This design was run with a modified .lib file in place of the original IHP SG13G2 PDK's. Gate delays, capacitances and power were changed (see the excerpt below), so these are not the results of the original IHP SG13G2. The PDK's .lef, .gds and wire RC files are unchanged.

$ cat config.mk
export PLATFORM = ihp-sg13g2
export DESIGN_NAME = matmul_selftest
export DESIGN_NICKNAME = d
export VERILOG_FILES = /design/src/rtl/matmul_pkg.sv /design/src/rtl/matmul_misr.sv /design/src/rtl/matmul_selftest.sv
export SDC_FILE = /design/constraint.sdc
export NUM_CORES = 1
export LEC_CHECK = 0
export ABC_AREA = 0
export BUFFER_PORTS_ARGS = -buffer_cell sg13g2_buf_4
export CAP_MARGIN = 20
export CORE_ASPECT_RATIO = 2
export CORE_MARGIN = 20
export CORE_UTILIZATION = 30
export DETAILED_ROUTE_END_ITERATION = 8
export GPL_ROUTABILITY_DRIVEN = 0
export GPL_TIMING_DRIVEN = 0
export HOLD_SLACK_MARGIN = 0.06
export LIB_FILES = /design/modified/sg13g2_stdcell_typ_1p20V_25C.lib
export PLACE_DENSITY_LB_ADDON = 0.15
export SLEW_MARGIN = 10
export SYNTH_ARGS = -nofsm -noshare
export SYNTH_HDL_FRONTEND = slang
export SYNTH_SLANG_ARGS = --single-unit
$ cat constraint.sdc
create_clock -name clk_i -period 1.6 [get_ports clk_i]
set_input_delay 0.16 -clock clk_i [delete_from_list [all_inputs] [get_ports clk_i]]
set_output_delay 0.16 -clock clk_i [all_outputs]
set_load 0.005 [all_outputs]
$ cat src/rtl/matmul_pkg.sv
// +------------------------------------------------------------------+
// | matmul_pkg: shared types, polynomials and width helpers           |
// | Rev 1.0                                                            |
// +------------------------------------------------------------------+
`default_nettype none

package matmul_pkg;

   typedef enum logic [2:0] {
      ST_IDLE     = 3'd0,
      ST_LOAD     = 3'd1,
      ST_WAIT_RES = 3'd2,
      ST_CHECK    = 3'd3,
      ST_DONE     = 3'd4
   } selftest_state_e;

   localparam logic [31:0] LFSR_TAPS = 32'h8020_0003;
   localparam logic [31:0] MISR_POLY = 32'h04C1_1DB7;

   // Right-shifting Galois LFSR: the bit shifted out selects the tap mask.
   function automatic logic [31:0] lfsr_step(input logic [31:0] s);
      return {1'b0, s[31:1]} ^ (s[0] ? LFSR_TAPS : 32'h0);
   endfunction

   function automatic int selftest_cnt_w(input int n);
      return $clog2(n) + 1;
   endfunction

endpackage

`default_nettype wire

$ cat src/rtl/matmul_misr.sv
// +------------------------------------------------------------------+
// | matmul_misr: multiple-input signature register, all-ones seed     |
// | Rev 1.0                                                            |
// +------------------------------------------------------------------+
`default_nettype none

module matmul_misr
   import matmul_pkg::*;
#(
   parameter int                   SIG_WIDTH = 32,
   parameter int                   IN_WIDTH  = 16,
   parameter logic [SIG_WIDTH-1:0] POLY      = SIG_WIDTH'(MISR_POLY)
) (
   input  logic                 clk,
   input  logic                 rst,
   input  logic                 i_clear,
   input  logic                 i_en,
   input  logic [IN_WIDTH-1:0]  i_data,
   output logic [SIG_WIDTH-1:0] o_sig
);

   logic [SIG_WIDTH-1:0] r_sig;
   logic [SIG_WIDTH-1:0] w_sig_nxt;

   always_comb begin
      w_sig_nxt = {r_sig[SIG_WIDTH-2:0], 1'b0}
                ^ (r_sig[SIG_WIDTH-1] ? POLY : '0)
                ^ SIG_WIDTH'(i_data);
   end

   always_ff @(posedge clk) begin
      if (rst || i_clear) begin
         r_sig <= '1;
      end else if (i_en) begin
         r_sig <= w_sig_nxt;
      end
   end

   assign o_sig = r_sig;

endmodule

`default_nettype wire

$ cat src/rtl/matmul_selftest.sv
// +------------------------------------------------------------------+
// | matmul_selftest: BIST sequencer streaming operands to the matmul  |
// | core and signing its results with a MISR. Rev 1.0                 |
// +------------------------------------------------------------------+
`default_nettype none

module matmul_selftest
   import matmul_pkg::*;
#(
   parameter int DATA_WIDTH  = 8,
   parameter int DIM         = 4,
   parameter int NUM_RUNS    = 4,
   parameter int SIG_WIDTH   = 32,
   parameter int TIMEOUT_CYC = 1024,
   parameter int RES_WIDTH   = 2*DATA_WIDTH + $clog2(DIM)
) (
   input  logic                                  clk_i,
   input  logic                                  rst_i,
   input  logic                                  start_i,
   input  logic                                  abort_i,
   input  logic                                  mode_i,
   input  logic [31:0]                           seed_i,
   output logic                                  stim_valid_o,
   input  logic                                  stim_ready_i,
   output logic [DATA_WIDTH-1:0]                 stim_a_o,
   output logic [DATA_WIDTH-1:0]                 stim_b_o,
   output logic                                  stim_last_o,
   input  logic                                  res_valid_i,
   input  logic [RES_WIDTH-1:0]                  res_data_i,
   input  logic                                  res_last_i,
   output logic [selftest_cnt_w(NUM_RUNS)-1:0]   run_idx_o,
   input  logic [SIG_WIDTH-1:0]                  exp_sig_i,
   output logic [SIG_WIDTH-1:0]                  sig_o,
   output logic                                  busy_o,
   output logic                                  done_o,
   output logic                                  pass_o,
   output logic [selftest_cnt_w(NUM_RUNS)-1:0]   fail_cnt_o
);

   localparam int NBEATS = DIM * DIM;
   localparam int BW     = selftest_cnt_w(NBEATS) + 1;
   localparam int TW     = selftest_cnt_w(TIMEOUT_CYC);
   localparam int RW     = selftest_cnt_w(NUM_RUNS);

   selftest_state_e r_state, w_state_nxt;

   logic                  r_mode, w_mode_nxt;
   logic [31:0]           r_lfsr, w_lfsr_nxt, w_seed;
   logic [BW-1:0]         r_beat, w_beat_nxt, r_res_cnt;
   logic [TW-1:0]         r_tmo;
   logic                  r_run_err, r_pass, r_stim_last;
   logic [DATA_WIDTH-1:0] r_stim_a, r_stim_b;
   logic [RW-1:0]         r_run_idx, r_fail_cnt;
   logic [SIG_WIDTH-1:0]  r_sig, w_misr_sig;
   logic [2*DATA_WIDTH-1:0] w_ops;
   logic                  w_start, w_hs, w_res_acc, w_load_entry, w_tmo_hit;
   logic                  w_run_fail, w_last_run;

   function automatic logic [2*DATA_WIDTH-1:0] operands(input logic mode,
                                                        input logic [31:0] lfsr,
                                                        input logic [BW-1:0] beat);
      logic [DATA_WIDTH-1:0] a, b;
      a = '0;
      b = '0;
      if (mode) begin
         a = DATA_WIDTH'(beat);
         b = ~a;
      end else begin
         for (int i = 0; i < DATA_WIDTH; i++) begin
            a[i] = lfsr[5'(i % 32)];
            b[i] = lfsr[5'((i + DATA_WIDTH) % 32)];
         end
      end
      return {a, b};
   endfunction

   assign w_start      = (r_state == ST_IDLE) && start_i && !abort_i;
   assign w_hs         = (r_state == ST_LOAD) && stim_ready_i;
   assign w_res_acc    = res_valid_i && ((r_state == ST_LOAD) || (r_state == ST_WAIT_RES));
   assign w_load_entry = (w_state_nxt == ST_LOAD) && (r_state != ST_LOAD);
   assign w_tmo_hit    = (r_state == ST_WAIT_RES) && (r_tmo == TW'(TIMEOUT_CYC - 1))
                         && (r_res_cnt < BW'(NBEATS));
   assign w_run_fail   = r_run_err || (w_misr_sig != exp_sig_i) || res_valid_i;
   assign w_last_run   = (r_run_idx == RW'(NUM_RUNS - 1));

   always_comb begin
      w_state_nxt  = r_state;
      stim_valid_o = 1'b0;
      busy_o       = 1'b0;
      done_o       = 1'b0;
      case (r_state)
         ST_IDLE:     if (start_i) w_state_nxt = ST_LOAD;
         ST_LOAD: begin
            stim_valid_o = 1'b1;
            busy_o       = 1'b1;
            if (w_hs && r_stim_last) w_state_nxt = ST_WAIT_RES;
         end
         ST_WAIT_RES: begin
            busy_o = 1'b1;
            if ((r_res_cnt >= BW'(NBEATS)) || (r_tmo == TW'(TIMEOUT_CYC - 1)))
               w_state_nxt = ST_CHECK;
         end
         ST_CHECK: begin
            busy_o      = 1'b1;
            w_state_nxt = w_last_run ? ST_DONE : ST_LOAD;
         end
         ST_DONE: begin
            done_o      = 1'b1;
            w_state_nxt = ST_IDLE;
         end
         default:     w_state_nxt = ST_IDLE;
      endcase
      if (abort_i) w_state_nxt = ST_IDLE;
   end

   always_ff @(posedge clk_i) begin
      if (rst_i) r_state <= ST_IDLE;
      else       r_state <= w_state_nxt;
   end

   // Operand registers are reloaded from the next LFSR/beat values, so the
   // presented operand always reflects the current r_lfsr/r_beat pair.
   always_comb begin
      w_seed = (seed_i == 32'd0) ? 32'd1 : seed_i;
      if (w_start) begin
         w_lfsr_nxt = lfsr_step(w_seed);
         w_beat_nxt = '0;
         w_mode_nxt = mode_i;
      end else begin
         w_lfsr_nxt = lfsr_step(r_lfsr);
         w_beat_nxt = (r_beat == BW'(NBEATS - 1)) ? '0 : r_beat + BW'(1);
         w_mode_nxt = r_mode;
      end
      w_ops = operands(w_mode_nxt, w_lfsr_nxt, w_beat_nxt);
   end

   always_ff @(posedge clk_i) begin
      if (rst_i) begin
         r_mode      <= 1'b0;
         r_lfsr      <= 32'd1;
         r_beat      <= '0;
         r_stim_a    <= '0;
         r_stim_b    <= '0;
         r_stim_last <= 1'b0;
         r_res_cnt   <= '0;
         r_tmo       <= '0;
         r_run_err   <= 1'b0;
         r_run_idx   <= '0;
         r_fail_cnt  <= '0;
         r_sig       <= '0;
         r_pass      <= 1'b0;
      end else begin
         if (w_start || w_hs) begin
            r_mode      <= w_mode_nxt;
            r_lfsr      <= w_lfsr_nxt;
            r_beat      <= w_beat_nxt;
            r_stim_a    <= w_ops[2*DATA_WIDTH-1:DATA_WIDTH];
            r_stim_b    <= w_ops[DATA_WIDTH-1:0];
            r_stim_last <= (w_beat_nxt == BW'(NBEATS - 1));
         end
         if (w_start) begin
            r_run_idx  <= '0;
            r_fail_cnt <= '0;
            r_pass     <= 1'b0;
         end
         r_tmo <= (r_state == ST_WAIT_RES) ? r_tmo + TW'(1) : '0;
         if (w_load_entry) begin
            r_res_cnt <= '0;
            r_run_err <= 1'b0;
         end else begin
            if (w_res_acc) begin
               r_res_cnt <= r_res_cnt + BW'(1);
               if (res_last_i != (r_res_cnt == BW'(NBEATS - 1))) r_run_err <= 1'b1;
            end
            if (w_tmo_hit) r_run_err <= 1'b1;
         end
         if ((r_state == ST_CHECK) && !abort_i) begin
            r_sig      <= w_misr_sig;
            r_fail_cnt <= r_fail_cnt + RW'(w_run_fail);
            if (w_last_run) r_pass    <= (r_fail_cnt == '0) && !w_run_fail;
            else            r_run_idx <= r_run_idx + RW'(1);
         end
      end
   end

   matmul_misr #(
      .SIG_WIDTH (SIG_WIDTH),
      .IN_WIDTH  (RES_WIDTH)
   ) u_misr (
      .clk     (clk_i),
      .rst     (rst_i),
      .i_clear (w_load_entry),
      .i_en    (w_res_acc),
      .i_data  (res_data_i),
      .o_sig   (w_misr_sig)
   );

   assign stim_a_o    = r_stim_a;
   assign stim_b_o    = r_stim_b;
   assign stim_last_o = r_stim_last;
   assign run_idx_o   = r_run_idx;
   assign fail_cnt_o  = r_fail_cnt;
   assign sig_o       = r_sig;
   assign pass_o      = r_pass;

endmodule

`default_nettype wire

$ cat ihp-sg13g2_excerpts/config.mk
# Excerpt of ihp-sg13g2/config.mk
# A value set with ?= is a default, which the design's own settings replace.
export DONT_USE_CELLS += \
sg13g2_lgcp_1 \
sg13g2_sighold \
sg13g2_slgcp_1 \
sg13g2_dfrbp_2
export MIN_ROUTING_LAYER    ?= Metal2
export MAX_ROUTING_LAYER    ?= Metal5
$ cat ihp-sg13g2_excerpts/tech.lef
# Excerpt of ihp-sg13g2/lef/sg13g2_tech.lef
LAYER Metal2
  TYPE ROUTING ;
  DIRECTION VERTICAL ;
  PITCH 0.48 ;
  WIDTH 0.20 ;
END Metal2
LAYER Metal3
  TYPE ROUTING ;
  DIRECTION HORIZONTAL ;
  PITCH 0.42 ;
  WIDTH 0.20 ;
END Metal3
LAYER Metal4
  TYPE ROUTING ;
  DIRECTION VERTICAL ;
  PITCH 0.48 ;
  WIDTH 0.20 ;
END Metal4
LAYER Metal5
  TYPE ROUTING ;
  DIRECTION HORIZONTAL ;
  PITCH 0.42 ;
  WIDTH 0.20 ;
END Metal5
# Excerpt of ihp-sg13g2/lef/sg13g2_stdcell.lef
SITE CoreSite
  CLASS CORE ;
  SIZE 0.48 BY 3.78 ;
END CoreSite
$ cat ihp-sg13g2_excerpts/setRC.tcl
# Excerpt of ihp-sg13g2/setRC.tcl
# Resistance in kohm and capacitance in pF, per um of wire. Final timing uses extracted values instead.
set_layer_rc -layer Metal2 -resistance 2.53519E-03 -capacitance 1.69121E-04
set_layer_rc -layer Metal3 -resistance 1.54329E-03 -capacitance 1.82832E-04
set_layer_rc -layer Metal4 -resistance 6.31424E-04 -capacitance 1.66454E-04
set_layer_rc -layer Metal5 -resistance 6.84051E-04 -capacitance 8.57431E-05
set_wire_rc -signal -resistance 2.07259E-03 -capacitance 1.73072E-04
set_wire_rc -clock -resistance 2.48603E-03 -capacitance 1.44812E-04
$ cat ihp-sg13g2_excerpts/modified/cells.lib
/* Modified .lib (not the original IHP SG13G2 values) */
/* Excerpt of the modified library that the flow read. Cells: for some kinds of gate, the type with
   the most instances after synthesis of the first run. It also covers part of the worst setup path
   after layout of the first run. Delay tables are given for some arcs of that path, cut to the rows
   and columns near its slews and loads. Where several tables fit an arc's edges, the slowest sets
   its delay; tables that set no delay on this path are left out. The other tables are samples, cut
   to their first index points. Other cells, attributes and tables are omitted. */
/* /design/modified/sg13g2_stdcell_typ_1p20V_25C.lib (modified) */
library (sg13g2_stdcell_typ_1p20V_25C) {
  delay_model : table_lookup;
  capacitive_load_unit (1,pf);
  leakage_power_unit : "1pW";
  time_unit : "1ns";
  voltage_unit : "1V";
  nom_voltage : 1.2;
  power_lut_template (POWER_7x7ds1) {
    variable_1 : input_transition_time;
    variable_2 : total_output_net_capacitance;
  }
  lu_table_template (TIMING_DELAY_7x7ds1) {
    variable_1 : input_net_transition;
    variable_2 : total_output_net_capacitance;
  }
  power_lut_template (passive_POWER_7x1ds1) {
    variable_1 : input_transition_time;
  }
  cell (sg13g2_a21oi_1) {
    area : 9.072;
    cell_leakage_power : 117.911;
    pin (Y) {
      direction : "output";
      function : "!((A1*A2)+B1)";
      max_capacitance : 0.3;
      timing () {
        related_pin : "A1";
        timing_sense : negative_unate;
        timing_type : combinational;
        cell_rise (TIMING_DELAY_7x7ds1) {
          index_1 ("0.0186, 0.0966");
          index_2 ("0.001, 0.0234");
          values ( \
            "0.0394046, 0.150111", \
            "0.0610242, 0.177376" \
          );
        }
      }
    }
    pin (A1) {
      direction : "input";
      capacitance : 0.00434004;
      rise_capacitance : 0.00429972;
      fall_capacitance : 0.00438036;
    }
    pin (A2) {
      direction : "input";
      capacitance : 0.00439127;
      rise_capacitance : 0.00445798;
      fall_capacitance : 0.00432455;
    }
    pin (B1) {
      direction : "input";
      capacitance : 0.00414474;
      rise_capacitance : 0.00424627;
      fall_capacitance : 0.00404322;
    }
  }
  cell (sg13g2_and2_1) {
    area : 9.072;
    cell_leakage_power : 152.747;
    pin (X) {
      direction : "output";
      function : "(A*B)";
      max_capacitance : 0.3;
      timing () {
        related_pin : "B";
        timing_sense : positive_unate;
        timing_type : combinational;
        cell_rise (TIMING_DELAY_7x7ds1) {
          index_1 ("0.0186, 0.0966, 0.174");
          index_2 ("0.001, 0.0234, 0.039");
          values ( \
            "0.0659039, 0.129928, 0.170466", \
            "0.0946573, 0.159415, 0.200006", \
            "0.11426, 0.180132, 0.220775" \
          );
        }
      }
    }
    pin (A) {
      direction : "input";
      capacitance : 0.0033816;
      rise_capacitance : 0.00338401;
      fall_capacitance : 0.00337918;
    }
    pin (B) {
      direction : "input";
      capacitance : 0.00337304;
      rise_capacitance : 0.00344403;
      fall_capacitance : 0.00330204;
    }
  }
  cell (sg13g2_buf_1) {
    area : 7.2576;
    cell_leakage_power : 155.547;
    pin (X) {
      direction : "output";
      function : "A";
      max_capacitance : 0.3;
    }
    pin (A) {
      direction : "input";
      capacitance : 0.00210495;
      rise_capacitance : 0.00213224;
      fall_capacitance : 0.00207767;
    }
  }
  cell (sg13g2_buf_4) {
    area : 14.5152;
    pin (X) {
      direction : "output";
      function : "A";
      max_capacitance : 1.2;
      timing () {
        related_pin : "A";
        timing_sense : positive_unate;
        timing_type : combinational;
        cell_rise (TIMING_DELAY_7x7ds1) {
          index_1 ("0.0966, 0.174");
          index_2 ("0.001, 0.0936");
          values ( \
            "0.0900496, 0.151483", \
            "0.113655, 0.177067" \
          );
        }
      }
    }
    pin (A) {
      direction : "input";
      capacitance : 0.003443;
      rise_capacitance : 0.00358906;
      fall_capacitance : 0.00329695;
    }
  }
  cell (sg13g2_dfrbpq_1) {
    area : 48.9888;
    cell_leakage_power : 495.201;
    pin (Q) {
      direction : "output";
      function : "IQ";
      max_capacitance : 0.3;
      timing () {
        related_pin : "CLK";
        timing_sense : non_unate;
        timing_type : rising_edge;
        cell_fall (TIMING_DELAY_7x7ds1) {
          index_1 ("0.0186, 0.0966");
          index_2 ("0.001, 0.0234");
          values ( \
            "0.223713, 0.303221", \
            "0.278246, 0.357937" \
          );
        }
      }
    }
    pin (CLK) {
      direction : "input";
      capacitance : 0.00335131;
      rise_capacitance : 0.00359291;
      fall_capacitance : 0.00306944;
      internal_power () {
        rise_power (passive_POWER_7x1ds1) {
          index_1 ("0.0186, 0.0966");
          values ( \
            "0.00927931, 0.00895482" \
          );
        }
      }
    }
    pin (D) {
      direction : "input";
      capacitance : 0.00171774;
      rise_capacitance : 0.00170553;
      fall_capacitance : 0.00172996;
    }
    pin (RESET_B) {
      direction : "input";
      capacitance : 0.00615486;
      rise_capacitance : 0.00616687;
      fall_capacitance : 0.00614484;
    }
    ff (IQ,IQN) {
      clear : "RESET_B'";
      clocked_on : "CLK";
      next_state : "D";
    }
  }
  cell (sg13g2_inv_1) {
    area : 5.4432;
    cell_leakage_power : 72.4537;
    pin (Y) {
      direction : "output";
      function : "!(A)";
      max_capacitance : 0.3;
      timing () {
        related_pin : "A";
        timing_sense : negative_unate;
        timing_type : combinational;
        cell_rise (TIMING_DELAY_7x7ds1) {
          index_1 ("0.0186, 0.0966, 0.174");
          index_2 ("0.001, 0.0234");
          values ( \
            "0.0230325, 0.0950845", \
            "0.0446134, 0.142664", \
            "0.0553944, 0.180354" \
          );
        }
      }
    }
    pin (A) {
      direction : "input";
      capacitance : 0.00410045;
      rise_capacitance : 0.00417446;
      fall_capacitance : 0.00402647;
    }
  }
  cell (sg13g2_mux2_1) {
    area : 18.144;
    cell_leakage_power : 231.559;
    pin (X) {
      direction : "output";
      function : "(!S*A0)+(S*A1)";
      max_capacitance : 0.3;
    }
    pin (A0) {
      direction : "input";
      capacitance : 0.00369813;
      rise_capacitance : 0.0037546;
      fall_capacitance : 0.00364165;
    }
    pin (A1) {
      direction : "input";
      capacitance : 0.00383653;
      rise_capacitance : 0.00389278;
      fall_capacitance : 0.00378029;
    }
    pin (S) {
      direction : "input";
      capacitance : 0.00671691;
      rise_capacitance : 0.00677846;
      fall_capacitance : 0.00665536;
    }
  }
  cell (sg13g2_mux2_2) {
    area : 19.9584;
    pin (X) {
      direction : "output";
      function : "(!S*A0)+(S*A1)";
      max_capacitance : 0.6;
      timing () {
        related_pin : "S";
        timing_sense : negative_unate;
        timing_type : combinational;
        when : "(A0 * !A1)";
        cell_fall (TIMING_DELAY_7x7ds1) {
          index_1 ("0.0186, 0.0966");
          index_2 ("0.001, 0.0468, 0.078");
          values ( \
            "0.167958, 0.250482, 0.290419", \
            "0.202983, 0.285771, 0.325503" \
          );
        }
      }
    }
    pin (A0) {
      direction : "input";
      capacitance : 0.00368687;
      rise_capacitance : 0.00373936;
      fall_capacitance : 0.00363436;
    }
    pin (A1) {
      direction : "input";
      capacitance : 0.00382411;
      rise_capacitance : 0.00387679;
      fall_capacitance : 0.00377143;
    }
    pin (S) {
      direction : "input";
      capacitance : 0.0067061;
      rise_capacitance : 0.00676784;
      fall_capacitance : 0.00664435;
    }
  }
  cell (sg13g2_nand2_1) {
    area : 7.2576;
    cell_leakage_power : 124.306;
    pin (Y) {
      direction : "output";
      function : "!(A*B)";
      max_capacitance : 0.3;
      timing () {
        related_pin : "A";
        timing_sense : negative_unate;
        timing_type : combinational;
        cell_rise (TIMING_DELAY_7x7ds1) {
          index_1 ("0.0186, 0.0966, 0.174");
          index_2 ("0.001, 0.0234, 0.039");
          values ( \
            "0.022718, 0.0868603, 0.130096", \
            "0.0437056, 0.129513, 0.174291", \
            "0.0541793, 0.163308, 0.213434" \
          );
        }
      }
      internal_power () {
        related_pin : "B";
        rise_power (POWER_7x7ds1) {
          index_1 ("0.0186, 0.0966");
          index_2 ("0.001, 0.0234");
          values ( \
            "0.0028005, 0.00301232", \
            "0.00258148, 0.00281688" \
          );
        }
      }
    }
    pin (A) {
      direction : "input";
      capacitance : 0.00317452;
      rise_capacitance : 0.0032204;
      fall_capacitance : 0.00312864;
    }
    pin (B) {
      direction : "input";
      capacitance : 0.00327593;
      rise_capacitance : 0.00340563;
      fall_capacitance : 0.00314622;
    }
  }
  cell (sg13g2_nor2_1) {
    area : 7.2576;
    cell_leakage_power : 151.75;
    pin (Y) {
      direction : "output";
      function : "!(A+B)";
      max_capacitance : 0.3;
    }
    pin (A) {
      direction : "input";
      capacitance : 0.00316231;
      rise_capacitance : 0.00313267;
      fall_capacitance : 0.00319195;
    }
    pin (B) {
      direction : "input";
      capacitance : 0.00303582;
      rise_capacitance : 0.00311248;
      fall_capacitance : 0.00295915;
    }
  }
  cell (sg13g2_nor3_2) {
    area : 16.3296;
    pin (Y) {
      direction : "output";
      function : "!(A+B+C)";
      max_capacitance : 0.6;
      timing () {
        related_pin : "C";
        timing_sense : negative_unate;
        timing_type : combinational;
        cell_fall (TIMING_DELAY_7x7ds1) {
          index_1 ("0.0186, 0.0966");
          index_2 ("0.001, 0.0468");
          values ( \
            "0.030463, 0.104304", \
            "0.0603128, 0.168831" \
          );
        }
      }
    }
    pin (A) {
      direction : "input";
      capacitance : 0.00599008;
      rise_capacitance : 0.00592167;
      fall_capacitance : 0.00605849;
    }
    pin (B) {
      direction : "input";
      capacitance : 0.00598187;
      rise_capacitance : 0.00598016;
      fall_capacitance : 0.00598358;
    }
    pin (C) {
      direction : "input";
      capacitance : 0.00579472;
      rise_capacitance : 0.00597288;
      fall_capacitance : 0.00561656;
    }
  }
  cell (sg13g2_o21ai_1) {
    area : 9.072;
    cell_leakage_power : 178.562;
    pin (Y) {
      direction : "output";
      function : "!((A1+A2)*B1)";
      max_capacitance : 0.3;
      timing () {
        related_pin : "A2";
        timing_sense : negative_unate;
        timing_type : combinational;
        cell_rise (TIMING_DELAY_7x7ds1) {
          index_1 ("0.0186, 0.0966");
          index_2 ("0.001, 0.0234");
          values ( \
            "0.0655019, 0.242328", \
            "0.0984451, 0.282231" \
          );
        }
      }
    }
    pin (A1) {
      direction : "input";
      capacitance : 0.00472017;
      rise_capacitance : 0.00484985;
      fall_capacitance : 0.00459049;
    }
    pin (A2) {
      direction : "input";
      capacitance : 0.00467684;
      rise_capacitance : 0.00493856;
      fall_capacitance : 0.00441512;
    }
    pin (B1) {
      direction : "input";
      capacitance : 0.00449348;
      rise_capacitance : 0.00461947;
      fall_capacitance : 0.0043675;
    }
  }
  cell (sg13g2_or2_1) {
    area : 9.072;
    cell_leakage_power : 106.852;
    pin (X) {
      direction : "output";
      function : "(A+B)";
      max_capacitance : 0.3;
      timing () {
        related_pin : "A";
        timing_sense : positive_unate;
        timing_type : combinational;
        cell_rise (TIMING_DELAY_7x7ds1) {
          index_1 ("0.0186, 0.0966");
          index_2 ("0.001, 0.0234");
          values ( \
            "0.0856774, 0.185958", \
            "0.142166, 0.243243" \
          );
        }
      }
    }
    pin (A) {
      direction : "input";
      capacitance : 0.00330813;
      rise_capacitance : 0.00329546;
      fall_capacitance : 0.00332077;
    }
    pin (B) {
      direction : "input";
      capacitance : 0.00307814;
      rise_capacitance : 0.00314761;
      fall_capacitance : 0.00300866;
    }
  }
  cell (sg13g2_tiehi) {
    area : 7.2576;
    cell_leakage_power : 106.261;
    pin (L_HI) {
      direction : "output";
      function : "1";
    }
  }
  cell (sg13g2_xnor2_1) {
    area : 14.5152;
    cell_leakage_power : 317.47;
    pin (Y) {
      direction : "output";
      function : "!(A^B)";
      max_capacitance : 0.3;
      timing () {
        related_pin : "A";
        timing_sense : non_unate;
        timing_type : combinational;
        cell_rise (TIMING_DELAY_7x7ds1) {
          index_1 ("0.0186, 0.0966");
          index_2 ("0.001, 0.0234");
          values ( \
            "0.0505884, 0.173366", \
            "0.0762022, 0.203282" \
          );
        }
      }
      internal_power () {
        related_pin : "B";
        rise_power (POWER_7x7ds1) {
          index_1 ("0.0186, 0.0966");
          index_2 ("0.001, 0.0234");
          values ( \
            "0.0093865, 0.00934749", \
            "0.00898861, 0.00917464" \
          );
        }
      }
    }
    pin (A) {
      direction : "input";
      capacitance : 0.00612775;
      rise_capacitance : 0.00616393;
      fall_capacitance : 0.00609157;
    }
    pin (B) {
      direction : "input";
      capacitance : 0.00554626;
      rise_capacitance : 0.00556947;
      fall_capacitance : 0.00552304;
    }
  }
}
Results with the modified .lib:
# Cells and area after synthesis of the first run, for the excerpt's cell types
[synth_cells_by_type]
columns = ["cell", "count", "total_area_um2"]
rows = [
  ["nand2_1", 169, 1226.5],
  ["dfrbpq_1", 148, 7250.3],
  ["nor2_1", 67, 486.3],
  ["xnor2_1", 60, 870.9],
  ["a21oi_1", 56, 508.0],
  ["buf_1", 56, 406.4],
  ["o21ai_1", 39, 353.8],
  ["and2_1", 34, 308.4],
  ["inv_1", 10, 54.4],
  ["mux2_1", 5, 90.7],
  ["or2_1", 3, 27.2],
  ["nor3_2", 2, 32.7],
  ["buf_4", 2, 29.0],
  ["mux2_2", 1, 20.0],
  ["tiehi", 1, 7.3],
  ["other types (23)", 243, 2859.2],
  ["all cells", 896, 14531.3],
]

# Slew, load and delay along the final worst setup path of the first run
# Extracted parasitics: loads include the wires, and delays are computed at the effective capacitance, not at the whole load.
[layout_launch]
kind = "reg-to-reg"
launch_clk_at_ns = 0.2157
[layout_path_arcs]
columns = ["cell", "pins", "edge_in_out", "input_wire_delay_ns", "input_transition_ns", "load_cap_pF", "cell_delay_ns"]
rows = [
  ["dfrbpq_1", "CLK->Q", "rise->fall", 0.0000, 0.0163, 0.0044, 0.2341],
  ["buf_4", "A->X", "fall->fall", 0.0000, 0.0340, 0.0134, 0.0627],
  ["buf_8", "A->X", "fall->fall", 0.0002, 0.0203, 0.0144, 0.0548],
  ["nor4_2", "C->Y", "fall->rise", 0.0001, 0.0167, 0.0074, 0.1796],
  ["buf_4", "A->X", "rise->rise", 0.0001, 0.1704, 0.0273, 0.1303],
  ["and2_1", "B->X", "rise->rise", 0.0006, 0.0389, 0.0084, 0.0946],
  ["buf_8", "A->X", "rise->rise", 0.0000, 0.0475, 0.0361, 0.0667],
  ["mux2_2", "S->X", "rise->fall", 0.0010, 0.0252, 0.0177, 0.2009],
  ["buf_8", "A->X", "fall->fall", 0.0003, 0.0611, 0.0293, 0.0746],
  ["buf_16", "A->X", "fall->fall", 0.0003, 0.0218, 0.0321, 0.0560],
  ["o21ai_1", "A2->Y", "fall->rise", 0.0006, 0.0175, 0.0102, 0.1374],
  ["and3_1", "A->X", "rise->rise", 0.0002, 0.1522, 0.0065, 0.1462],
  ["nor3_2", "C->Y", "rise->fall", 0.0000, 0.0436, 0.0024, 0.0427],
]
[layout_path_end]
t_arrival_ns = 1.6998
required_ns = 1.6241
path_slack_ns = -0.0757

Results with the modified .lib:
==> flow_metrics.py, run 1 <==
metrics = {
    "outcome": {
        "outcome": "finished with violations",
        "violations": "fanout limit, setup timing",
    },
    "power": {
        "power_total_mw": 12.3,
        "vdd.ir_drop.worst_mv": 17.4,
        "pwr_dens_mw_per_mm2": 558,
        "power.static_leakage_nw": 3050,
    },
    "place": {
        "number_of_port_buffers": 145,
        "pre_cts_slack_ns": -0.602,
        "hpwlAfterDp_mm": 35.2,
    },
    "worst_setup_path": {
        "critPathSlowestCell": "dfrbpq_1",
        "worst-path-max-fanout": 4,
        "critical-path-top-delay-family": "simple AND/OR/NAND/NOR gates",
        "worst-setup-path-type": "reg2reg",
        "worst_ep_required_time_ns": 1.62,
        "reg2reg_slack_ns": -0.08,
        "crit_chain": "buf_4 -> buf_8 -> nor4_2 -> buf_4 -> and2_1 -> buf_8 -> mux2_2 -> buf_8 -> buf_16 -> o21ai_1 -> and3_1 -> nor3_2",
        "critical-path-max-stage-delay_ns": 0.23,
        "signal_arrival_time_at_the_worst_endpoint_ns": 1.70,
        "worstPathBufferInverterCount": 6,
        "cp_common_cell": "buf_8",
        "critPathLaunchType": "flop",
        "critical_path.endpoint_type": "flop",
    },
    "timing": {
        "final.setup.worst_slack_ns": -0.0757,
        "fin_skew_ns": 0.00995,
        "setup_viol": 14,
        "hold_violations": 0,
        "max_clock_freq_mhz": 597,
        "grt_setup_unrepaired": "yes",
        "drv_fanout": 1,
        "hold-worst-slack_ns": 0.132,
        "period_utilisation_layout": 1.05,
        "relSlewSlack": 0.866,
        "worst_slew_pin_slew_ns": 0.337,
        "drv_slew": 0,
        "timing.final.crit_period_ns": 1.68,
    },
    "yosys": {
        "synth.yosys.warnings": 1,
        "ys_dominant_reg_cell": "dfrbpq_1",
        "syn_avg_cell_area_sq_um": 16.2,
        "syn-cell-area_sq_mm": 0.0145,
        "synth.yosys.seq_area_share": 0.499,
        "ys_seq_elements": 148,
        "synth_cell_types": 38,
        "synthesis.instances": 896,
    },
    "floorplan": {
        "initial_core_util": 0.306,
        "die_area_sq_mm": 0.0687,
        "placementRows": 81,
        "io-pin-count": 149,
        "fp.coreArea_sq_mm": 0.0475,
        "die_width_um": 196,
        "tap-cell-count": 0,
        "floorplan.die.height_um": 351,
    },
    "routing": {
        "via_per_inst": 5.76,
        "dr.pass1.iters": 4,
        "sum_of_routed_wire_length_over_all_layers_mm": 44.2,
        "route.detailed.drc": 0,
        "drtIter0Drc": 536,
        "post_drt_wl_per_cell_um": 32.5,
        "final_antenna_net_count": 0,
        "vias": 7827,
    },
    "clock_network": {
        "numCtsBuffers": 49,
        "cts_buffer_depth": 3,
        "clk-insertion-delay-late_ns": 0.23,
        "tritoncts_num_sinks": 148,
        "clockRootBuffer": "buf_16",
        "tritoncts_clock_tree": "done",
        "cts.reportedPaths.clkPinSlew_ns": 0.02,
        "cts.htree.levels": 5,
    },
    "hold_path": {
        "min-delay-path-class": "in2reg",
    },
    "run": {
        "drv_cap": 0,
    },
    "cells_and_area": {
        "drive_gt1_frac": 0.275,
        "commonest_cells_after_routing_fill_and_taps_aside": "buf_4, nand2_1, tiehi, dfrbpq_1, buf_1",
        "finish.net_count": 1439,
        "layout.cells.most_common": "buf_4",
        "area_growth_pct": 51.4,
        "antenna_cells": 0,
    },
    "grt": {
        "grt_first_pass_wirelength_mm": 62.7,
        "grt_antenna_before_repair": 0,
        "grt.overflow.total": 0,
        "globalRouteTotalUtil": 0.0863,
        "number_of_global_route_vias_before_repair": 7707,
        "pin_count_of_the_biggest_net_entering_global_routing": 17,
    },
}
-- through the flow --
stage          TNS [ns]   util  instance area (sq um)  cells
2_1_floorplan         0      -                  15600   1043
3_3_place_gp      -2.51  0.373                  17700   1188
3_5_place_dp     -32.73  0.381                  18100   1242
4_1_cts          -0.943  0.449                  21300   1332
5_1_grt           -2.62  0.464                  22000   1359
6_report         -0.573  0.464                  22000   1359
-- final timing paths --
check	startpoint	cells after the start	to
hold / removal	abort_i	2	r_state[1]$_SDFF_PP0_
setup / recovery	r_state[0]$_SDFF_PP0_	12	stim_b_o[6]$_SDFFE_PP0P_
setup reg to reg	r_state[0]$_SDFF_PP0_	12	stim_b_o[6]$_SDFFE_PP0P_
hold reg to reg	sig_o[21]$_SDFFE_PP0P_	2	sig_o[21]$_SDFFE_PP0P_
-- worst register-to-register path: cells and delay by family, from the launching register on --
kind            cells  stage delay [ns]
compound gates      1             0.14
flops               1             0.23
simple gates        4             0.47
buf+inv             6             0.44
mux                 1             0.20
-- final cells by class --
cell class,instances,area [sq um]
flip-flops and latches,148,7280
multi-input cells,661,6770
repair buffers,256,3600
inverters,10,56.2
clock buffers,61,2400
tie cells,148,1070
fillers,2866,25500
plain buffers,75,831
-- logic make-up (layout without fill, tap and decap cells) --
group | Yosys count | count (layout) | share of synthesized area
simple gates | 428 | 428 | 0.254
flops | 148 | 148 | 0.499
compound gates | 135 | 135 | 0.0969
xor+xnor | 92 | 92 | 0.0919
buf+inv | 86 | 402 | 0.0499
mux | 6 | 6 | 0.00762
other cells | 1 | 148 | 0.000499
-- registers in the layout, summed over array words and instances, names as in the netlist, 3 cells and up --
signal,cells
r_lfsr,32
u_misr.o_sig,32
r_res_cnt,6
run_idx_o,3
r_state,3
stim_a_o,8
r_beat,6
fail_cnt_o,3
r_tmo,11
stim_b_o,8
sig_o,32
-- cell usage after synthesis, types with 3 or more instances --
library cell	count	area [sq um]
nor2_1	67	486
nand2b_1	11	99.8
a22oi_1	7	75.9
and3_1	7	88.9
a221oi_1	28	406
xor2_1	32	464
a21oi_1	56	508
buf_1	56	406
inv_1	10	54.4
a21o_1	5	63.5
nor2b_1	6	54.4
mux2_1	5	90.7
buf_8	5	118
and2_1	34	308
or2_1	3	27.2
nand3_1	51	463
nand3b_1	5	63.5
o21ai_1	39	354
buf_2	13	118
nand4_1	18	196
nand2_1	169	1230
dfrbpq_1	148	7250
nor4_1	3	32.7
nor2_2	4	43.5
nor3_1	32	290
nor4_2	8	174
xnor2_1	60	871
-- power by group --
| part | internal [mW] | switching (mW) |
|---|---|---|
| sequential | 4.25 | 0.0640 |
| combinational | 0.513 | 0.475 |
| clock | 5.32 | 1.66 |
-- layer usage --
| layer | up-vias | share of wire | GRT usage | routed length [um] |
|---|---|---|---|---|
| Metal1 | 3927 | - | - | - |
| Metal2 | 3616 | 0.55 | 0.237 | 24300 |
| Metal3 | 284 | 0.38 | 0.113 | 16700 |
| Metal4 | 0 | 0.073 | 0.0105 | 3210 |
| Metal5 | - | 0 | 0 | 0 |
-- timing repair --
item                                    in CTS  in global routing
pin swaps                                   30                 41
setup buffers                               31                 35
endpoints found under the setup margin     131                103
gates resized for setup                    107                101
hold buffers                                 0                  0
No activity file was read; power rests on OpenSTA's default activity.
==> run 2, diff against run 1 <==
- ABC_AREA: 0 -> 1
Results with the modified .lib:
==> run 2 against run 1 <==
The run ends with fanout limit unresolved. Clock skew is 0.0030 ns lower. Register-to-register slack better by 0.12 ns. Core utilization is 0.83 points lower. Global-route usage is 0.57 points lower. Critical path depth is 1 lower. Power is 1.3% lower. Final area is 6.3% lower. Non-clock buffer count is 47 lower. Critical path type unchanged. Largest cell class unchanged.
==> flow_metrics.py, run 2 <==
metrics = {
    "routing": {
        "final_antenna_net_count": 0,
        "dr.pass1.iters": 4,
        "drtIter0Drc": 350,
        "post_drt_wl_per_cell_um": 28.6,
        "via_per_inst": 5.40,
        "route.detailed.drc": 0,
        "vias": 7431,
        "sum_of_routed_wire_length_over_all_layers_mm": 39.3,
    },
    "yosys": {
        "synth.yosys.seq_area_share": 0.521,
        "yosys.area_share.xor_xnor": 0.0542,
        "synth.yosys.warnings": 1,
        "synthesis.instances": 936,
        "simple_gate_area_share_of_the_yosys_netlist": 0.186,
        "synth-compound-area-share": 0.166,
        "yosys.area.top_type": "dfrbpq_1",
        "yosysMostFrequentCell": "nand2_1",
        "synth_comb_area_leader": "simple AND/OR/NAND/NOR gates",
        "yosys-top-cells-area": "dfrbpq_1, a21oi_1, nand2_1",
        "synth.cells.most_frequent": "nand2_1, dfrbpq_1, a21oi_1, inv_1, o21ai_1",
        "post_synth_mux_area_share": 0,
        "netlist.area_leader.share": 0.521,
        "syn_avg_cell_area_sq_um": 14.9,
        "ys_seq_elements": 148,
        "syn-cell-area_sq_mm": 0.0139,
        "ys_dominant_reg_cell": "dfrbpq_1",
        "synth_cell_types": 28,
    },
    "cells_and_area": {
        "commonest_cells_after_routing_fill_and_taps_aside": "buf_4, nand2_1, tiehi, a21oi_1, dfrbpq_1",
        "antenna_cells": 0,
        "finish.net_count": 1457,
        "fillers": 2819,
        "drive_gt1_frac": 0.244,
        "layout.cells.most_common": "buf_4",
        "area_growth_pct": 48.1,
    },
    "timing": {
        "drv_fanout": 1,
        "worst_slew_pin_slew_ns": 0.287,
        "final.setup.worst_slack_ns": 0.0450,
        "period_utilisation_layout": 0.972,
        "hold-worst-slack_ns": 0.158,
        "drv_slew": 0,
        "hold_violations": 0,
        "timing.final.crit_period_ns": 1.56,
        "fin_skew_ns": 0.00694,
        "grt_setup_unrepaired": "yes",
        "setup_viol": 0,
        "relSlewSlack": 0.886,
        "max_clock_freq_mhz": 643,
    },
    "grt": {
        "grt_first_pass_wirelength_mm": 56.6,
        "globalRouteTotalUtil": 0.0806,
        "number_of_global_route_vias_before_repair": 7391,
        "grt.overflow.total": 0,
        "pin_count_of_the_biggest_net_entering_global_routing": 17,
        "grt_antenna_before_repair": 0,
    },
    "floorplan": {
        "die_width_um": 192,
        "floorplan.die.height_um": 345,
        "die_area_sq_mm": 0.0663,
        "tap-cell-count": 0,
        "placementRows": 79,
        "initial_core_util": 0.307,
        "io-pin-count": 149,
        "fp.coreArea_sq_mm": 0.0453,
    },
    "power": {
        "power_total_mw": 12.1,
        "pwr-share-comb": 0.069,
        "power.clock.fraction": 0.575,
        "netSwitchingPower_mw": 2.15,
        "power_report.internal_total_mw": 9.97,
        "sequential_cell_fraction_of_total_power": 0.356,
        "sw_frac_of_total": 0.178,
        "pwr_dens_mw_per_mm2": 588,
        "power.static_leakage_nw": 2900,
        "vdd.ir_drop.worst_mv": 11.0,
    },
    "clock_network": {
        "tritoncts_clock_tree": "done",
        "cts.htree.levels": 5,
        "cts_buffer_depth": 3,
        "numCtsBuffers": 49,
        "tritoncts_num_sinks": 148,
        "clockRootBuffer": "buf_16",
        "cts.reportedPaths.clkPinSlew_ns": 0.02,
        "postCtsHoldBufs": 0,
        "clk-insertion-delay-late_ns": 0.23,
    },
    "outcome": {
        "outcome": "finished with violations",
        "violations": "fanout limit",
    },
    "worst_setup_path": {
        "worst-path-max-fanout": 8,
        "signal_arrival_time_at_the_worst_endpoint_ns": 1.60,
        "critPathLaunchType": "flop",
        "critical_path.endpoint_type": "flop",
        "worst-setup-path-type": "reg2reg",
        "worst_ep_required_time_ns": 1.65,
    },
    "place": {
        "hpwlAfterDp_mm": 32.1,
        "pre_cts_slack_ns": -0.459,
        "number_of_port_buffers": 147,
    },
    "run": {
        "drv_cap": 0,
    },
    "hold_path": {
        "min-delay-path-class": "in2reg",
    },
}
-- run 2: cell types whose count changed after synthesis, moves of 9 or more --
cell,before,now
xor2_1,32,16
buf_2,13,3
a21oi_1,56,139
nand3_1,51,29
nor3_1,32,22
o21ai_1,39,99
and2_1,34,1
nand4_1,18,5
nand2b_1,11,27
a221oi_1,28,5
nor2_1,67,51
buf_1,56,47
inv_1,10,107
xnor2_1,60,36
-- run 2: path summary, 6_finish.rpt --
check | from | endpoint | slack (ns) | cells after the start
worst max-delay path | r_state[2]$_SDFF_PP0_ | r_lfsr[26]$_SDFFE_PP0P_ | 0.04 | 11
worst min-delay path | seed_i[25] | r_lfsr[24]$_SDFFE_PP0P_ | 0.16 | 3
worst max register to register | r_state[2]$_SDFF_PP0_ | r_lfsr[26]$_SDFFE_PP0P_ | 0.04 | 11
worst min register to register | sig_o[9]$_SDFFE_PP0P_ | sig_o[9]$_SDFFE_PP0P_ | 0.39 | 2
-- run 2: final cells by class --
type	instances	area, sq um	area share
inverters	111	655	0.0318
repair buffers	233	2940	0.142
flip-flops and latches	148	7290	0.354
clock buffers	61	2400	0.116
multi-input cells	625	5800	0.281
plain buffers	51	470	0.0228
tie cells	148	1070	0.0521
-- run 2: logic make-up after synthesis --
| group | after synthesis |
|---|---|
| AOI/OAI and AO/OA | 250 |
| DFF | 148 |
| buffers and inverters | 162 |
| and+or+nand+nor | 323 |
| other | 1 |
| xor gates and xnor gates | 52 |
-- run 2: power by group through the flow --
stage               clock network [mW]  registers, mW  logic, mW
finish                            6.97           4.32      0.838
global route                      7.22           4.32      0.913
CTS                               7.03           4.31      0.800
detailed placement                   0           4.33      0.769
global placement                     0           4.33      0.735
floorplan                            0           4.31      0.413
-- run 2: stage by stage --
stage,instance area (sq um),TNS (ns),cells,utilization
after floorplan,15000,0,1083,-
after global placement,17100,-19.75,1230,0.378
after detailed placement,17500,-30.05,1276,0.385
after CTS,20200,0,1356,0.446
after global routing,20600,-0.321,1377,0.455
final,20600,0,1377,0.455
-- run 2: layer usage --
| metal | vias up | GRT usage | routed length [um] |
|---|---|---|---|
| Metal1 | 3902 | - | - |
| Metal2 | 3385 | 0.223 | 23000 |
| Metal3 | 144 | 0.110 | 15100 |
| Metal4 | 0 | 0.00188 | 1230 |
| Metal5 | - | 0 | 0 |
-- run 2: critical path: stages, from the launching register on --
cell	delay, ns
dfrbpq_2	0.30
nor2b_2	0.11
nand3_1	0.13
buf_8	0.10
buf_1	0.09
buf_4	0.09
buf_1	0.08
buf_4	0.09
buf_2	0.08
buf_4	0.08
o21ai_1	0.16
a21oi_1	0.05
-- run 2: timing repair --
| action | 4_1_cts | 5_1_grt |
|---|---|---|
| setup endpoints to repair | 126 | 111 |
| pin swaps | 10 | 25 |
| setup buffers | 19 | 21 |
| gates resized for setup | 62 | 71 |
==> run 3, diff against run 2 <==
- clock period: 1.6 -> 1.7 ns (I/O delays scaled with it)
Results with the modified .lib:
==> run 3 against run 2 <==
Die area is the same. The flow still finishes with violations (fanout limit). Largest power group unchanged. Clock power shrank 5.9%. Clock skew is essentially flat. Combinational power shrank 9.8%. Via count shrank 0.83%. Final area shrank 1.7%.
==> flow_metrics.py, run 3 (same netlist as run 2, synthesis figures left out) <==
metrics = {
    "outcome": {
        "outcome": "finished with violations",
        "violations": "fanout limit",
    },
    "timing": {
        "relSlewSlack": 0.880,
        "setup_viol": 0,
        "hold_violations": 0,
        "fin_skew_ns": 0.00657,
        "grt_setup_unrepaired": "yes",
        "drv_slew": 0,
        "max_clock_freq_mhz": 614,
        "drv_fanout": 1,
        "timing.final.crit_period_ns": 1.63,
        "period_utilisation_layout": 0.959,
        "worst_slew_pin_slew_ns": 0.300,
    },
    "worst_setup_path": {
        "regToRegStartpoint": "r_state[2]$_SDFF_PP0_",
        "worst-setup-path-type": "reg2reg",
        "signal_arrival_time_at_the_worst_endpoint_ns": 1.67,
        "startpoint": "r_state[2]$_SDFF_PP0_",
        "critPathLaunchType": "flop",
        "critical_path.endpoint_type": "flop",
        "worst-path-max-fanout": 8,
        "worst_ep_required_time_ns": 1.74,
    },
    "power": {
        "pwr_dens_mw_per_mm2": 561,
        "power.static_leakage_nw": 2930,
        "vdd.ir_drop.worst_mv": 10.3,
    },
    "routing": {
        "route.detailed.drc": 0,
        "via_per_inst": 5.40,
        "drtIter0Drc": 370,
        "sum_of_routed_wire_length_over_all_layers_mm": 39.1,
        "routed.top_layer": "Metal4",
        "vias": 7369,
        "wl_metal3_mm": 15.2,
        "detailroute.wirelength.metal4_mm": 1.31,
        "final_antenna_net_count": 0,
        "post_drt_wl_per_cell_um": 28.7,
        "metal2_length_mm": 22.6,
        "dr.pass1.iters": 5,
    },
    "run": {
        "drv_cap": 0,
    },
    "floorplan": {
        "tap-cell-count": 0,
        "initial_core_util": 0.307,
        "die_area_sq_mm": 0.0663,
        "io-pin-count": 149,
        "placementRows": 79,
        "fp.coreArea_sq_mm": 0.0453,
        "floorplan.die.height_um": 345,
        "die_width_um": 192,
    },
    "grt": {
        "grt.overflow.total": 0,
        "globalRouteTotalUtil": 0.0801,
        "grt_first_pass_wirelength_mm": 56.2,
        "pin_count_of_the_biggest_net_entering_global_routing": 17,
        "grt_antenna_before_repair": 0,
        "number_of_global_route_vias_before_repair": 7353,
    },
    "clock_network": {
        "cts_buffer_depth": 3,
        "clockRootBuffer": "buf_16",
        "cts.htree.levels": 5,
        "cts.reportedPaths.clkPinSlew_ns": 0.02,
        "clk-insertion-delay-late_ns": 0.22,
        "numCtsBuffers": 49,
        "tritoncts_num_sinks": 148,
        "tritoncts_clock_tree": "done",
    },
    "cells_and_area": {
        "finish.net_count": 1444,
        "commonest_cells_after_routing_fill_and_taps_aside": "buf_4, nand2_1, tiehi, dfrbpq_1, a21oi_1",
        "utilization": 0.448,
        "layout.cells.most_common": "buf_4",
        "antenna_cells": 0,
        "drive_gt1_frac": 0.212,
        "layout.cell_area.non_filler_sq_mm": 0.0203,
        "area_growth_pct": 45.6,
    },
    "place": {
        "placed_cell_area_sq_mm": 0.0175,
        "number_of_port_buffers": 147,
        "hpwlAfterDp_mm": 32.1,
    },
    "hold_path": {
        "min-delay-path-class": "in2reg",
        "worstHoldStart": "seed_i[26]",
    },
}
run 3: per-layer routing:
| metal | up-vias | track usage |
|---|---|---|
| Metal5 | - | 0 |
| Metal4 | 0 | 0.00121 |
| Metal3 | 154 | 0.110 |
| Metal2 | 3345 | 0.222 |
| Metal1 | 3870 | - |
run 3: cell type report:
class | count | area [sq um]
inverter | 111 | 642
sequential | 148 | 7260
buffer | 51 | 408
tie | 148 | 1070
timing repair buffer | 220 | 2740
fill | 2846 | 25000
multi-input combinational | 625 | 5750
clock buffer | 61 | 2400
run 3: stage by stage:
stage          setup WS [ns]  total power, mW  hold WS, ns  setup TNS, ns  cells
3_5_place_dp          -0.359             4.80        0.390         -18.11   1276
6_report              0.0704             11.4        0.169              0   1364
3_3_place_gp          -0.247             4.77        0.387         -10.08   1230
4_1_cts              0.00103             11.4        0.128              0   1348
2_1_floorplan          0.183             4.45        0.319              0   1083
5_1_grt              -0.0339             11.7        0.117         -0.111   1364
run 3: final timing paths:
check	endpoint	slack (ns)	depth (start not counted)
max reg2reg	r_lfsr[20]$_SDFFE_PP0P_	0.07	11
min reg2reg	sig_o[9]$_SDFFE_PP0P_	0.39	2
min	r_lfsr[25]$_SDFFE_PP0P_	0.17	3
max	r_lfsr[20]$_SDFFE_PP0P_	0.07	11
run 3: what timing repair did:
item | in CTS | in global routing
pin swaps | 7 | 12
setup buffers | 11 | 16
hold buffers | 0 | 0
endpoints found under the setup margin | 104 | 98
gates resized for setup | 38 | 33
run 3: worst max-delay path, cell delays in order (launching register included):
cell and delay [ns]:
dfrbpq_2 0.32, nor2b_2 0.08, nand3_1 0.05, buf_4 0.11
buf_1 0.11, buf_2 0.13, buf_1 0.10, buf_2 0.13
buf_1 0.11, buf_2 0.13, o21ai_1 0.11, a21oi_1 0.07
run 3: power breakdown:
group / total [mW] / switching [mW] / internal, mW
Sequential: 4.06 / 0.0548 / 4.00
Combinational: 0.756 / 0.416 / 0.340
Clock: 6.56 / 1.55 / 5.01
Total: 11.4 / 2.02 / 9.35
